### config.mk
export PLATFORM = ihp-sg13g2
export DESIGN_NAME = button_reader
export DESIGN_NICKNAME = d
export VERILOG_FILES = /design/src/rtl/button_reader.sv
export SDC_FILE = /design/constraint.sdc
export NUM_CORES = 1
export LEC_CHECK = 0
export BUFFER_PORTS_ARGS = -buffer_cell sg13g2_buf_1
export CELL_PAD_IN_SITES_DETAIL_PLACEMENT = 0
export CELL_PAD_IN_SITES_GLOBAL_PLACEMENT = 1
export CORE_MARGIN = 20
export CORE_UTILIZATION = 51
export DETAILED_ROUTE_END_ITERATION = 8
export PLACE_DENSITY = 0.83
export SETUP_SLACK_MARGIN = 0.4
export SYNTH_ARGS = -nofsm -noshare
export SYNTH_HDL_FRONTEND = slang
export SYNTH_SLANG_ARGS = --single-unit
export TNS_END_PERCENT = 50
### constraint.sdc
create_clock -name clk -period 5.61 [get_ports clk]
set_clock_uncertainty 0.15 [all_clocks]
set_input_delay 0.2805 -clock clk [delete_from_list [all_inputs] [get_ports clk]]
set_output_delay 0.2805 -clock clk [all_outputs]
set_load 0.02 [all_outputs]
### src/rtl/button_reader.sv
// button_reader: four independent debounced push-buttons with press,
// release and long-press strobes plus a shared running press counter.
// Each raw input is synchronized, then qualified by a per-button FSM that
// only accepts a level change after it has been stable for DEBOUNCE_CYCLES.
module button_reader #(
    parameter int DEBOUNCE_CYCLES = 500_000,
    parameter int LONG_CYCLES     = 50_000_000
) (
    input  logic       clk,
    input  logic       rst,
    input  logic [3:0] btn_raw,
    output logic [3:0] btn_level,
    output logic [3:0] press_pulse,
    output logic [3:0] release_pulse,
    output logic [3:0] long_pulse,
    output logic [7:0] press_count
);

    // Hold counter saturates at LONG_CYCLES itself, so it needs room for that value.
    localparam int DB_W   = $clog2(DEBOUNCE_CYCLES);
    localparam int HOLD_W = $clog2(LONG_CYCLES + 1);

    localparam logic [DB_W-1:0]   DB_LAST   = DB_W'(DEBOUNCE_CYCLES - 1);
    localparam logic [DB_W-1:0]   DB_ONE    = DB_W'(1);
    localparam logic [HOLD_W-1:0] HOLD_LAST = HOLD_W'(LONG_CYCLES - 1);
    localparam logic [HOLD_W-1:0] HOLD_MAX  = HOLD_W'(LONG_CYCLES);
    localparam logic [HOLD_W-1:0] HOLD_ONE  = HOLD_W'(1);

    typedef enum logic [1:0] {
        IDLE,
        PRESS_WAIT,
        HELD,
        RELEASE_WAIT
    } state_t;

    logic [3:0]        sync_meta;
    logic [3:0]        sync;

    state_t            state_q    [4];
    state_t            state_d    [4];
    logic [DB_W-1:0]   db_cnt_q   [4];
    logic [DB_W-1:0]   db_cnt_d   [4];
    logic [HOLD_W-1:0] hold_cnt_q [4];
    logic [HOLD_W-1:0] hold_cnt_d [4];
    logic [3:0]        long_fired_q;
    logic [3:0]        long_fired_d;

    logic [3:0]        level_d;
    logic [3:0]        press_d;
    logic [3:0]        release_d;
    logic [3:0]        long_d;
    logic [2:0]        press_inc;

    // Two-flop synchronizer; only the second stage is used downstream.
    always_ff @(posedge clk or posedge rst) begin
        // NOTE: non-blocking assignments make both stages sample the old values on the same edge.
        if (rst) begin
            sync_meta <= '0;
            sync      <= '0;
        end else begin
            sync_meta <= btn_raw;
            sync      <= sync_meta;
        end
    end

    // Per-button next-state, counter and strobe logic.
    always_comb begin
        // NOTE: every variable gets a default first so no path leaves a latch behind.
        level_d      = btn_level;
        press_d      = '0;
        release_d    = '0;
        long_d       = '0;
        long_fired_d = long_fired_q;
        for (int b = 0; b < 4; b++) begin
            state_d[b]    = state_q[b];
            db_cnt_d[b]   = db_cnt_q[b];
            hold_cnt_d[b] = hold_cnt_q[b];

            // The hold timer runs while pressed, including a pending release.
            if (state_q[b] == HELD || state_q[b] == RELEASE_WAIT) begin
                if (hold_cnt_q[b] != HOLD_MAX)
                    hold_cnt_d[b] = hold_cnt_q[b] + HOLD_ONE;
                if (hold_cnt_q[b] == HOLD_LAST && !long_fired_q[b]) begin
                    long_d[b]       = 1'b1;
                    long_fired_d[b] = 1'b1;
                end
            end

            case (state_q[b])
                IDLE: begin
                    if (sync[b]) begin
                        state_d[b]  = PRESS_WAIT;
                        db_cnt_d[b] = '0;
                    end
                end
                PRESS_WAIT: begin
                    if (!sync[b]) begin
                        state_d[b] = IDLE;
                    end else if (db_cnt_q[b] == DB_LAST) begin
                        state_d[b]      = HELD;
                        press_d[b]      = 1'b1;
                        level_d[b]      = 1'b1;
                        hold_cnt_d[b]   = '0;
                        long_fired_d[b] = 1'b0;
                    end else begin
                        db_cnt_d[b] = db_cnt_q[b] + DB_ONE;
                    end
                end
                HELD: begin
                    if (!sync[b]) begin
                        state_d[b]  = RELEASE_WAIT;
                        db_cnt_d[b] = '0;
                    end
                end
                RELEASE_WAIT: begin
                    if (sync[b]) begin
                        state_d[b] = HELD;
                    end else if (db_cnt_q[b] == DB_LAST) begin
                        state_d[b]   = IDLE;
                        release_d[b] = 1'b1;
                        level_d[b]   = 1'b0;
                    end else begin
                        db_cnt_d[b] = db_cnt_q[b] + DB_ONE;
                    end
                end
                default: state_d[b] = IDLE;
            endcase
        end
        press_inc = 3'(press_d[0]) + 3'(press_d[1]) + 3'(press_d[2]) + 3'(press_d[3]);
    end

    // State, counters and registered outputs.
    always_ff @(posedge clk or posedge rst) begin
        if (rst) begin
            for (int b = 0; b < 4; b++) begin
                state_q[b]    <= IDLE;
                db_cnt_q[b]   <= '0;
                hold_cnt_q[b] <= '0;
            end
            long_fired_q  <= '0;
            btn_level     <= '0;
            press_pulse   <= '0;
            release_pulse <= '0;
            long_pulse    <= '0;
            press_count   <= '0;
        end else begin
            for (int b = 0; b < 4; b++) begin
                state_q[b]    <= state_d[b];
                db_cnt_q[b]   <= db_cnt_d[b];
                hold_cnt_q[b] <= hold_cnt_d[b];
            end
            long_fired_q  <= long_fired_d;
            btn_level     <= level_d;
            press_pulse   <= press_d;
            release_pulse <= release_d;
            long_pulse    <= long_d;
            press_count   <= press_count + {5'd0, press_inc};
        end
    end

endmodule

# --- Word-level counts from Yosys, hierarchy flattened ---
# Index checks and enable logic that the tools add are counted.
word_totals:
  ff_bits: 224
  input_bits: 6
op_classes:
  n_reduce_logical: 32
  muxes: 140
  n_eq_ne: 56
  add_sub_neg: 12
ops:
  columns: ["op", "count"]
  rows:
  - ["2-to-1 mux 26 bit", 20]
  - ["2-to-1 mux 19 bit", 20]
  - ["one-hot mux 19 bit (4 select lines)", 4]
  - ["adder 26 x 1 -> 26 bit, second input constant", 4]
  - ["== test 26 bit, second input constant", 4]
  - ["!= test 26 bit, second input constant", 4]
  - ["adder 19 x 1 -> 19 bit, second input constant", 4]
  - ["== test 19 bit, second input constant", 4]
  - ["2-to-1 mux 1 bit", 64]
  - ["2-to-1 mux 2 bit", 24]
  - ["!= test 2 bit, second input constant", 20]
  - ["one-hot mux 2 bit (4 select lines)", 4]
  - ["AND reduction 4 bit", 8]
  - ["AND reduction 5 bit", 4]
  - ["== test 2 bit, second input constant", 8]
  - ["!= test 3 x 2 -> 1 bit, second input constant", 4]
  - ["!= test 3 bit, second input constant", 4]
  - ["adder 8 x 3 -> 8 bit", 1]
  - ["== test 2 x 1 -> 1 bit, second input constant", 4]
  - ["zero test 2 bit", 4]
  - ["!= test 2 x 1 -> 1 bit, second input constant", 4]
  - ["one-hot mux 1 bit (2 select lines)", 4]
  - ["nonzero test 2 bit", 4]
  - ["logical AND 1 bit", 4]
  - ["5 further kinds", 11]

# --- Logic depth before layout (Yosys ltp) ---
# Gate-level depths: netlist of the first run.
depth:
  word_depth: 8
  depth_mapped: 12
  mapped_depth_nobuf: 8

# --- Worst setup path before layout of the first run ---
# OpenSTA, ideal clock, no wires.
synth_path:
  kind: "reg2reg"
  start: "register state_q[3] in the netlist's numbering"
  end: "register hold_cnt_q[49] in the netlist's numbering"
  t_required_ns: 5.340
  stages_incl_launch_ff: 12
  t_arrival_ns: 1.630
  path_buffers: 3
  setup_time_ns: 0.120
  setup_slack_ns: 3.709
  path_cell_list: "dfrbpq_1 > buf_8 > and4_1 > buf_4 > nand4_1 > nor4_2 > and4_1 > and4_1 > buf_8 > nand4_1 > xor2_1 > nor2_2"
synth_lines:
  columns: ["element", "line_no", "text"]
  rows:
  - ["start, declared", "39", "state_t state_q [4];"]
  - ["start signal, assigned by index", "148", "state_q[b] <= state_d[b];"]
  - ["end signal, assigned by index", "150", "hold_cnt_q[b] <= hold_cnt_d[b];"]
  - ["end, declared", "43", "logic [HOLD_W-1:0] hold_cnt_q [4];"]

==> results of run 1 <==
cell type report:
cell class                      instances  area share
Multi-Input combinational cell        821       0.385
Clock buffer                           33      0.0639
Inverter                               42      0.0106
Sequential cell                       224       0.506
Timing Repair Buffer                   98      0.0344
through the flow:
stage          setup slack [ps]  hold WS, ps  area (um^2)  std cells
2_1_floorplan              1180         33.6        20300       1163
5_1_grt                    3290         42.9        21700       1218
3_5_place_dp               3530         34.2        20300       1181
4_1_cts                    3510         41.1        21700       1218
6_report                   3510         40.6        21700       1218
3_3_place_gp               3610         34.0        20300       1181
critical path, cell delays in order (launching register included):
cell and delay [ps]:
dfrbpq_1 220, nand4_1 320, nor4_2 300, nand4_1 290, nor4_2 190, and2_1 180
nand3_1 120, xor2_1 130, nor2_2 60
power groups by stage:
stage | clock network, mW | logic (mW) | registers, mW
CTS | 1.24 | 0.0615 | 2.20
global placement | 0 | 0.0586 | 2.22
global route | 1.29 | 0.0686 | 2.20
floorplan | 0 | 0.0465 | 2.24
finish | 1.22 | 0.0601 | 2.20
detailed placement | 0 | 0.0591 | 2.22
metal layers:
layer | wire (um) | vias to the layer above
Metal1 | - | 4139
Metal2 | 15200 | 3325
Metal3 | 12000 | 45
Metal4 | 182 | 0
Metal5 | 0 | -
worst max-delay path by stage:
| stage | cells past startpoint | slack, ps | to | start |
|---|---|---|---|---|
| global placement | 9 | 3610 | press_count[7] | db_cnt_q[0] |
| detailed placement | 9 | 3530 | press_count[7] | db_cnt_q[0] |
| floorplan | 1 | 1180 | btn_level[0] | rst |
| global route | 8 | 3290 | hold_cnt_q[23] | hold_cnt_q[0] |
| CTS | 8 | 3510 | hold_cnt_q[23] | hold_cnt_q[0] |
| finish | 8 | 3510 | hold_cnt_q[23] | hold_cnt_q[1] |
placed cells by master (no fill, tap or decap), types with 2 or more instances in the layout:
cell type | Yosys | final
nor2_1 | 203 | 203
dfrbpq_1 | 224 | 224
buf_16 | 0 | 28
nand3_1 | 52 | 52
or2_1 | 7 | 7
nor4_2 | 5 | 5
and2_1 | 25 | 25
or4_1 | 3 | 3
a21o_1 | 20 | 20
nor2_2 | 4 | 4
nand4_1 | 47 | 47
nand2b_1 | 21 | 21
dlygate4sd3_1 | 0 | 4
o21ai_1 | 26 | 26
mux2_1 | 5 | 5
inv_1 | 41 | 41
and3_1 | 16 | 16
nand3b_1 | 6 | 6
xor2_1 | 83 | 83
a22oi_1 | 2 | 2
a21oi_1 | 19 | 19
nor3_1 | 36 | 36
xnor2_1 | 81 | 81
or3_1 | 4 | 4
nor2b_1 | 22 | 22
buf_8 | 4 | 5
nand2_1 | 88 | 88
and4_1 | 21 | 21
nor4_1 | 23 | 23
buf_1 | 53 | 94
flip-flops by register name, indices dropped and copies added, names as in the netlist:
name           flops
hold_cnt_q       104
release_pulse      4
state_q            8
long_fired_q       4
sync               4
press_pulse        4
db_cnt_q          76
btn_level          4
sync_meta          4
long_pulse         4
press_count        8
logic make-up (layout without fill, tap and decap cells):
kind of cell    count (synthesis)  count (layout)  synth area share
xor+xnor                      164             164             0.118
compound gates                 69              69            0.0352
flops                         224             224             0.542
buf+inv                       118             173            0.0449
mux                             5               5           0.00448
simple gates                  583             583             0.256
==> run summary, run 1 <==
VDD sags by at most 0.00253 V. The post-detailed-route via-to-cell ratio is 6.17, and the area fraction of the dominant cell type after synthesis is 0.542. The routed design has 27400 um of wire. The tools report the remaining max-slew budget at the tightest pin as 0.768.

The completed layout was analyzed and its total power is 3.48 mW. The fraction of final layout cells sized beyond drive strength 1 works out to 0.0361. By area the synthesized netlist is led by dfrbpq_1, nor2_1, xor2_1, xnor2_1, nand2_1.

Cell taking the most area after synthesis: dfrbpq_1. For the fraction of power consumed by combinational cells, the log shows 0.017. The count of input and output buffers was 29; the slack of the worst reg-to-reg path was 3510 ps. STA puts the critical path data required time at 5630 ps. Startpoint of the lowest-slack register-to-register path: hold_cnt_q[1]. The logs give 57200 um^2 for the die footprint and 1200 nW for the leakage component of the power. Summed over all nets, the half-perimeter wirelength after detailed placement is 20100 um.

The count of nets left with antenna violations once routing finished came out at 0. 30 I/O pins were placed. The H-tree was split into 2 levels. The fraction of power spent switching nets was 0.140.

The number of nets in the layout was 1226; the Metal2 track demand over resource was 0.159. A synthesized cell averages 17.4 um^2. The analysis attributes to net switching a power of 0.486 mW. From left edge to right edge, the die measures 239 um. The number of setup buffers added after CTS is 0.

The terminating pin of the worst hold path was sync[3]. Final count of pins violating max slew: 0. The post-synth design cell area is 20300 um^2. In the synthesized netlist, the number of instances is 1163.

The tools report the number of violations of the max-capacitance limit as 0. The tools report the number of max-fanout violations in the final report as 0. The logs give 0 for the number of hold violations in the final report and 4 for the count of hold buffers inserted by post-cts repair.

The die outline height was 239 um; the area growth from synthesis to layout was 7.19%. STA puts the critical path data arrival time at 2120 ps. The logs give 0.0636 for the overall routing resource usage and 0 for the total setup violations reported at the end of the flow. TritonCTS built the clock tree. The logs give 306 for the initial DRC count and 0.476 for the routability congestion estimate from global placement.

After routing, the total negative slack on setup checks comes to 0 ps. The routed layout has 7509 vias. The post-route clock period utilization is 0.374, and the core utilization of the finished layout is 0.556. Measured in cells, the most critical reg-to-reg path has a length of 8. For the part of the total power dissipated in the clock network, the log shows 0.350. The via count of the first global-routing pass is 7853, and the area used by multi-input combinational logic is 8370 um^2.

The tools report the clock buffer count from CTS as 33. Registers take 11000 um^2. The fraction of power consumed by sequential logic is 0.633. The worst register-to-register path ends at hold_cnt_q[23].

The first TritonRoute pass finished after 4 iterations. Number of antenna violations at the first check in global routing: 0. Along the worst path, the maximum fanout reaches 5. After synthesis the netlist holds a flip-flop and latch count of 224. The logs give 0.518 for the initial cell density of the core and 9 for the pin count of the biggest net entering global routing. Fill cells in the final layout number 2049.

The later pin in the worst-skew pair is clocked with a latency of 300 ps. Static timing analysis puts the maximum clock frequency at 477 MHz. Fraction of Metal3 tracks used by global routing: 0.102.

The library cell with the highest instance count after synthesis is dfrbpq_1. The top flip-flop cell by instance count after synthesis is dfrbpq_1. The flow ran to the end, and the final reports show no timing, DRC or antenna violations. The tools report the root buffer cell as buf_8.

The nature of the critical path endpoint was a flip-flop. The clock net in this run drives a total of 224 sinks. The internal power contribution came out at 3.00 mW. For this run, design rule violations remaining after detail routing come to 0.

Maximum buffer depth of the clock tree: 3. The number of different library cells used by synthesis comes to 33. After detailed routing, the average wire length per cell comes to 22.5 um. The number of nets in the synthesized netlist is 1169. The logs give 0 for the diode insertion count for antenna repair and 46200 um for the first-pass GRT wire length.

The min-delay analysis places its worst path in the category flip-flop to flip-flop. The tools report the tap cell count as 0. By startpoint and endpoint, the worst setup path is classified as flip-flop to flip-flop. At the pin with the least slew margin, the transition time is 581 ps. The cell count of the worst hold path was 0.

In this run the most critical hold path is launched from sync_meta[3]. For the number of cell rows, the log shows 52. The startpoint type of the worst setup path was a flip-flop. Gates resized during post-CTS repair numbered 0. The smallest clock period supported by the final layout is computed as 2100 ps.

By count the netlist is led by dfrbpq_1, nor2_1, nand2_1. Clock-pin slew was measured on the worst setup and hold paths at 30 ps. Routing usage on Metal4: 0. For the sequential element share of the synthesized area, the log shows 0.542. The core area is 39100 um^2, and the synthesis warning total is 1. Busiest layer in global routing: Metal2. Global routing finished with a remaining overflow of 0. For this design the ratio of total power to cell area is 160 nW/um^2. Setup repair after global routing left no endpoint under its margin.
Power figures use the tool's default switching activity.
==> run 2, diff against run 1 <==
--- a/config.mk
+++ b/config.mk
@@ -9,9 +9,9 @@
 export CELL_PAD_IN_SITES_DETAIL_PLACEMENT = 0
 export CELL_PAD_IN_SITES_GLOBAL_PLACEMENT = 1
 export CORE_MARGIN = 20
-export CORE_UTILIZATION = 51
+export CORE_UTILIZATION = 46
 export DETAILED_ROUTE_END_ITERATION = 8
-export PLACE_DENSITY = 0.83
+export PLACE_DENSITY = 0.79
 export SETUP_SLACK_MARGIN = 0.4
 export SYNTH_ARGS = -nofsm -noshare
 export SYNTH_HDL_FRONTEND = slang
==> constraint.sdc (replaced) <==
create_clock -name clk -period 1.82 [get_ports clk]
set_clock_uncertainty 0.15 [all_clocks]
set_input_delay 0.091 -clock clk [delete_from_list [all_inputs] [get_ports clk]]
set_output_delay 0.091 -clock clk [all_outputs]
set_load 0.02 [all_outputs]
==> run 2 against run 1 <==
  * Combinational power rose to 4.0 times the previous value
  * First-iteration DRC count up 23%
  * Clock power rose to 3.1 times the previous value
  * Global-route usage about the same
  * Count of clock-buffer cells in the layout unchanged
  * Largest power group unchanged
==> run summary, run 2 (synthesis gave the netlist of run 1 again) <==
Antenna violation net count after detailed routing: 0. The sequential cells in the finished layout cover a total of 11000 um^2. For the data arrival at the endpoint of the critical path, the log shows 1770 ps. Setup repair after global routing could not meet its margin everywhere. For this run, the number of standard cells in the final layout without fillers is 1438. The number of antenna violations at the first check in global routing came out at 0. Based on the critical path, the design can be clocked at up to 572 MHz. The core region is 42700 um^2.

The first global-routing pass estimated 49800 um of wire. Dividing the detail-routed wire length by the instance count gives 21.5 um. Data on the critical path is required at its endpoint by 1850 ps. The first detailed-routing pass ran for 4 iterations.

The run gives 24200 um^2 as the cell area after layout. The residual DRC count came out at 0. STA classifies the critical path endpoint as a flip-flop.

The run gives 0.0639 as the overall routing resource usage. For this design the top-level I/O count stands at 30. The classification of the worst-slack hold path is flip-flop to flip-flop. The clock passes through at most 3 buffers.

The clock tree synthesis step divided the H-tree into 2 levels. During tapcell insertion the tool placed 0 well taps. Max-cap violations in this run came to 0.

In the layout the commonest cells are buf_1, dfrbpq_1, nor2_1. TritonCTS built the clock tree. Summed over all layers, the global routing overflow is 0. The largest registers in the layout are hold_cnt_q: 104 flops, db_cnt_q: 76 flops. The tools report the clock buffer count from CTS as 33.

For the final count of pins violating max slew, the log shows 0. The total number of clock tree sinks is 224, and the placed cell area is 20700 um^2. The library cell used most frequently in the layout, excluding fill and tap cells, is buf_1.

From left edge to right edge, the die measures 250 um. The worst path in the final design needs a cycle of 1750 ps, including I/O delays and setup. The first routing iteration left 375 violations. Ranked by flip-flop count, first place goes to hold_cnt_q.

Across all layers, the routed design uses 8337 vias. The run finished with clean final reports. The slack of the worst reg-to-reg path is 70 ps, and the post-detailed-route via-to-cell ratio is 5.80.

Fill cells in the final layout number 2263. The via count of the first global-routing pass was 8391. The total setup violations reported at the end of the flow is 0, and the critical-path maximum fanout is 6.

The tools report the number of max-fanout violations in the final report as 0. The worst setup path is of the flip-flop to flip-flop kind. The number of placed instances, taps included, is 1238. The logs give 0.878 for the remaining max-slew budget at the tightest pin and 20900 um for the half-perimeter wire length of the detailed placement result. The number of hold violations in the final report is 0, and the initial cell density of the core is 0.474. The cell depth of the worst flop-to-flop path is 10. The tree is rooted in a buf_8.

The fraction of final layout cells sized beyond drive strength 1 was 0.162. Area growth from synthesis to layout: 19.5%. The routability congestion estimate from global placement was 0.468; the pin count of the biggest net entering global routing was 9. The total wire length was 30900 um; the number of cell rows was 54. Measured along the y axis, the die boundary spans 250 um. The cell count of the worst hold path was 0; the clock latency at the later pin of the worst-skew pair was 300 ps. The tools report the minimum hold slack as 43.4 ps. The area used by multi-input combinational logic is 8770 um^2. The number of nets in the layout was 1446; the leakage component of the power was 1300 nW. The floorplan step defined a die boundary enclosing 62400 um^2.

STA classifies the critical path startpoint as a flip-flop. The post-route clock period utilization came out at 0.960. Clock-pin slew was measured on the worst setup and hold paths at 30 ps. The logs give 10.8 mW for the total power and 0 for the diode insertion count for antenna repair. The maximum vdd ir drop is 0.0152 V.

The power density over the cells is 445 nW/um^2, and the actual transition at the worst max-transition pin is 307 ps. The count of input and output buffers works out to 29. The flip-flop count of the largest register after layout works out to 104.
run 2: final timing paths:
check | start | to
min | sync_meta[3] | sync[3]
max in group asynchronous | rst | hold_cnt_q[64]
min reg2reg | sync_meta[3] | sync[3]
max reg2reg | db_cnt_q[63] | press_count[7]
min in group asynchronous | rst | hold_cnt_q[31]
max | db_cnt_q[63] | press_count[7]
run 2: per-layer routing:
| layer | share of wire | global-route usage | vias to the layer above | wire length, um |
|---|---|---|---|---|
| Metal1 | - | - | 4584 | - |
| Metal2 | 0.58 | 0.164 | 3696 | 17900 |
| Metal3 | 0.41 | 0.0988 | 57 | 12800 |
| Metal4 | 0.0088 | 0 | 0 | 273 |
| Metal5 | 0 | 0 | - | 0 |
run 2: what timing repair did:
action                                  in CTS  in global routing
setup buffers                               92                 70
endpoints found under the setup margin     167                197
hold buffers                                 5                  0
resized for setup                           85                106
gates cloned                                 0                  0
pin swaps                                   67                110
hold endpoints to repair                     5                  0
run 2: through the flow:
stage / setup TNS, ps / setup slack, ps / util
after floorplan: 0 / 31.5 / -
after global placement: 0 / 24.6 / 0.485
after detailed placement: -27.7 / -21.3 / 0.485
after CTS: 0 / 110 / 0.544
after global routing: -127 / -45.5 / 0.566
final: 0 / 72.1 / 0.566
run 2: power breakdown:
group	total (mW)	switching, mW	internal [mW]
Sequential	6.79	0.0363	6.75
Clock	3.74	1.32	2.42
Combinational	0.238	0.149	0.0884
Total	10.8	1.51	9.26
run 2: cell type report:
cell class / instances / area share
clock buffer: 33 / 0.0574
inverter: 42 / 0.0101
multi-input combinational: 821 / 0.362
sequential: 224 / 0.456
timing repair buffer: 318 / 0.114
run 2: worst max-delay path: stages (launching register included):
cell	delay, ps
dfrbpq_1	180
nor4_2	170
nand4_1	160
or4_1	290
buf_2	120
a21oi_2	80
o21ai_1	70
nand4_1	60
buf_4	110
nand4_1	130
xnor2_1	110
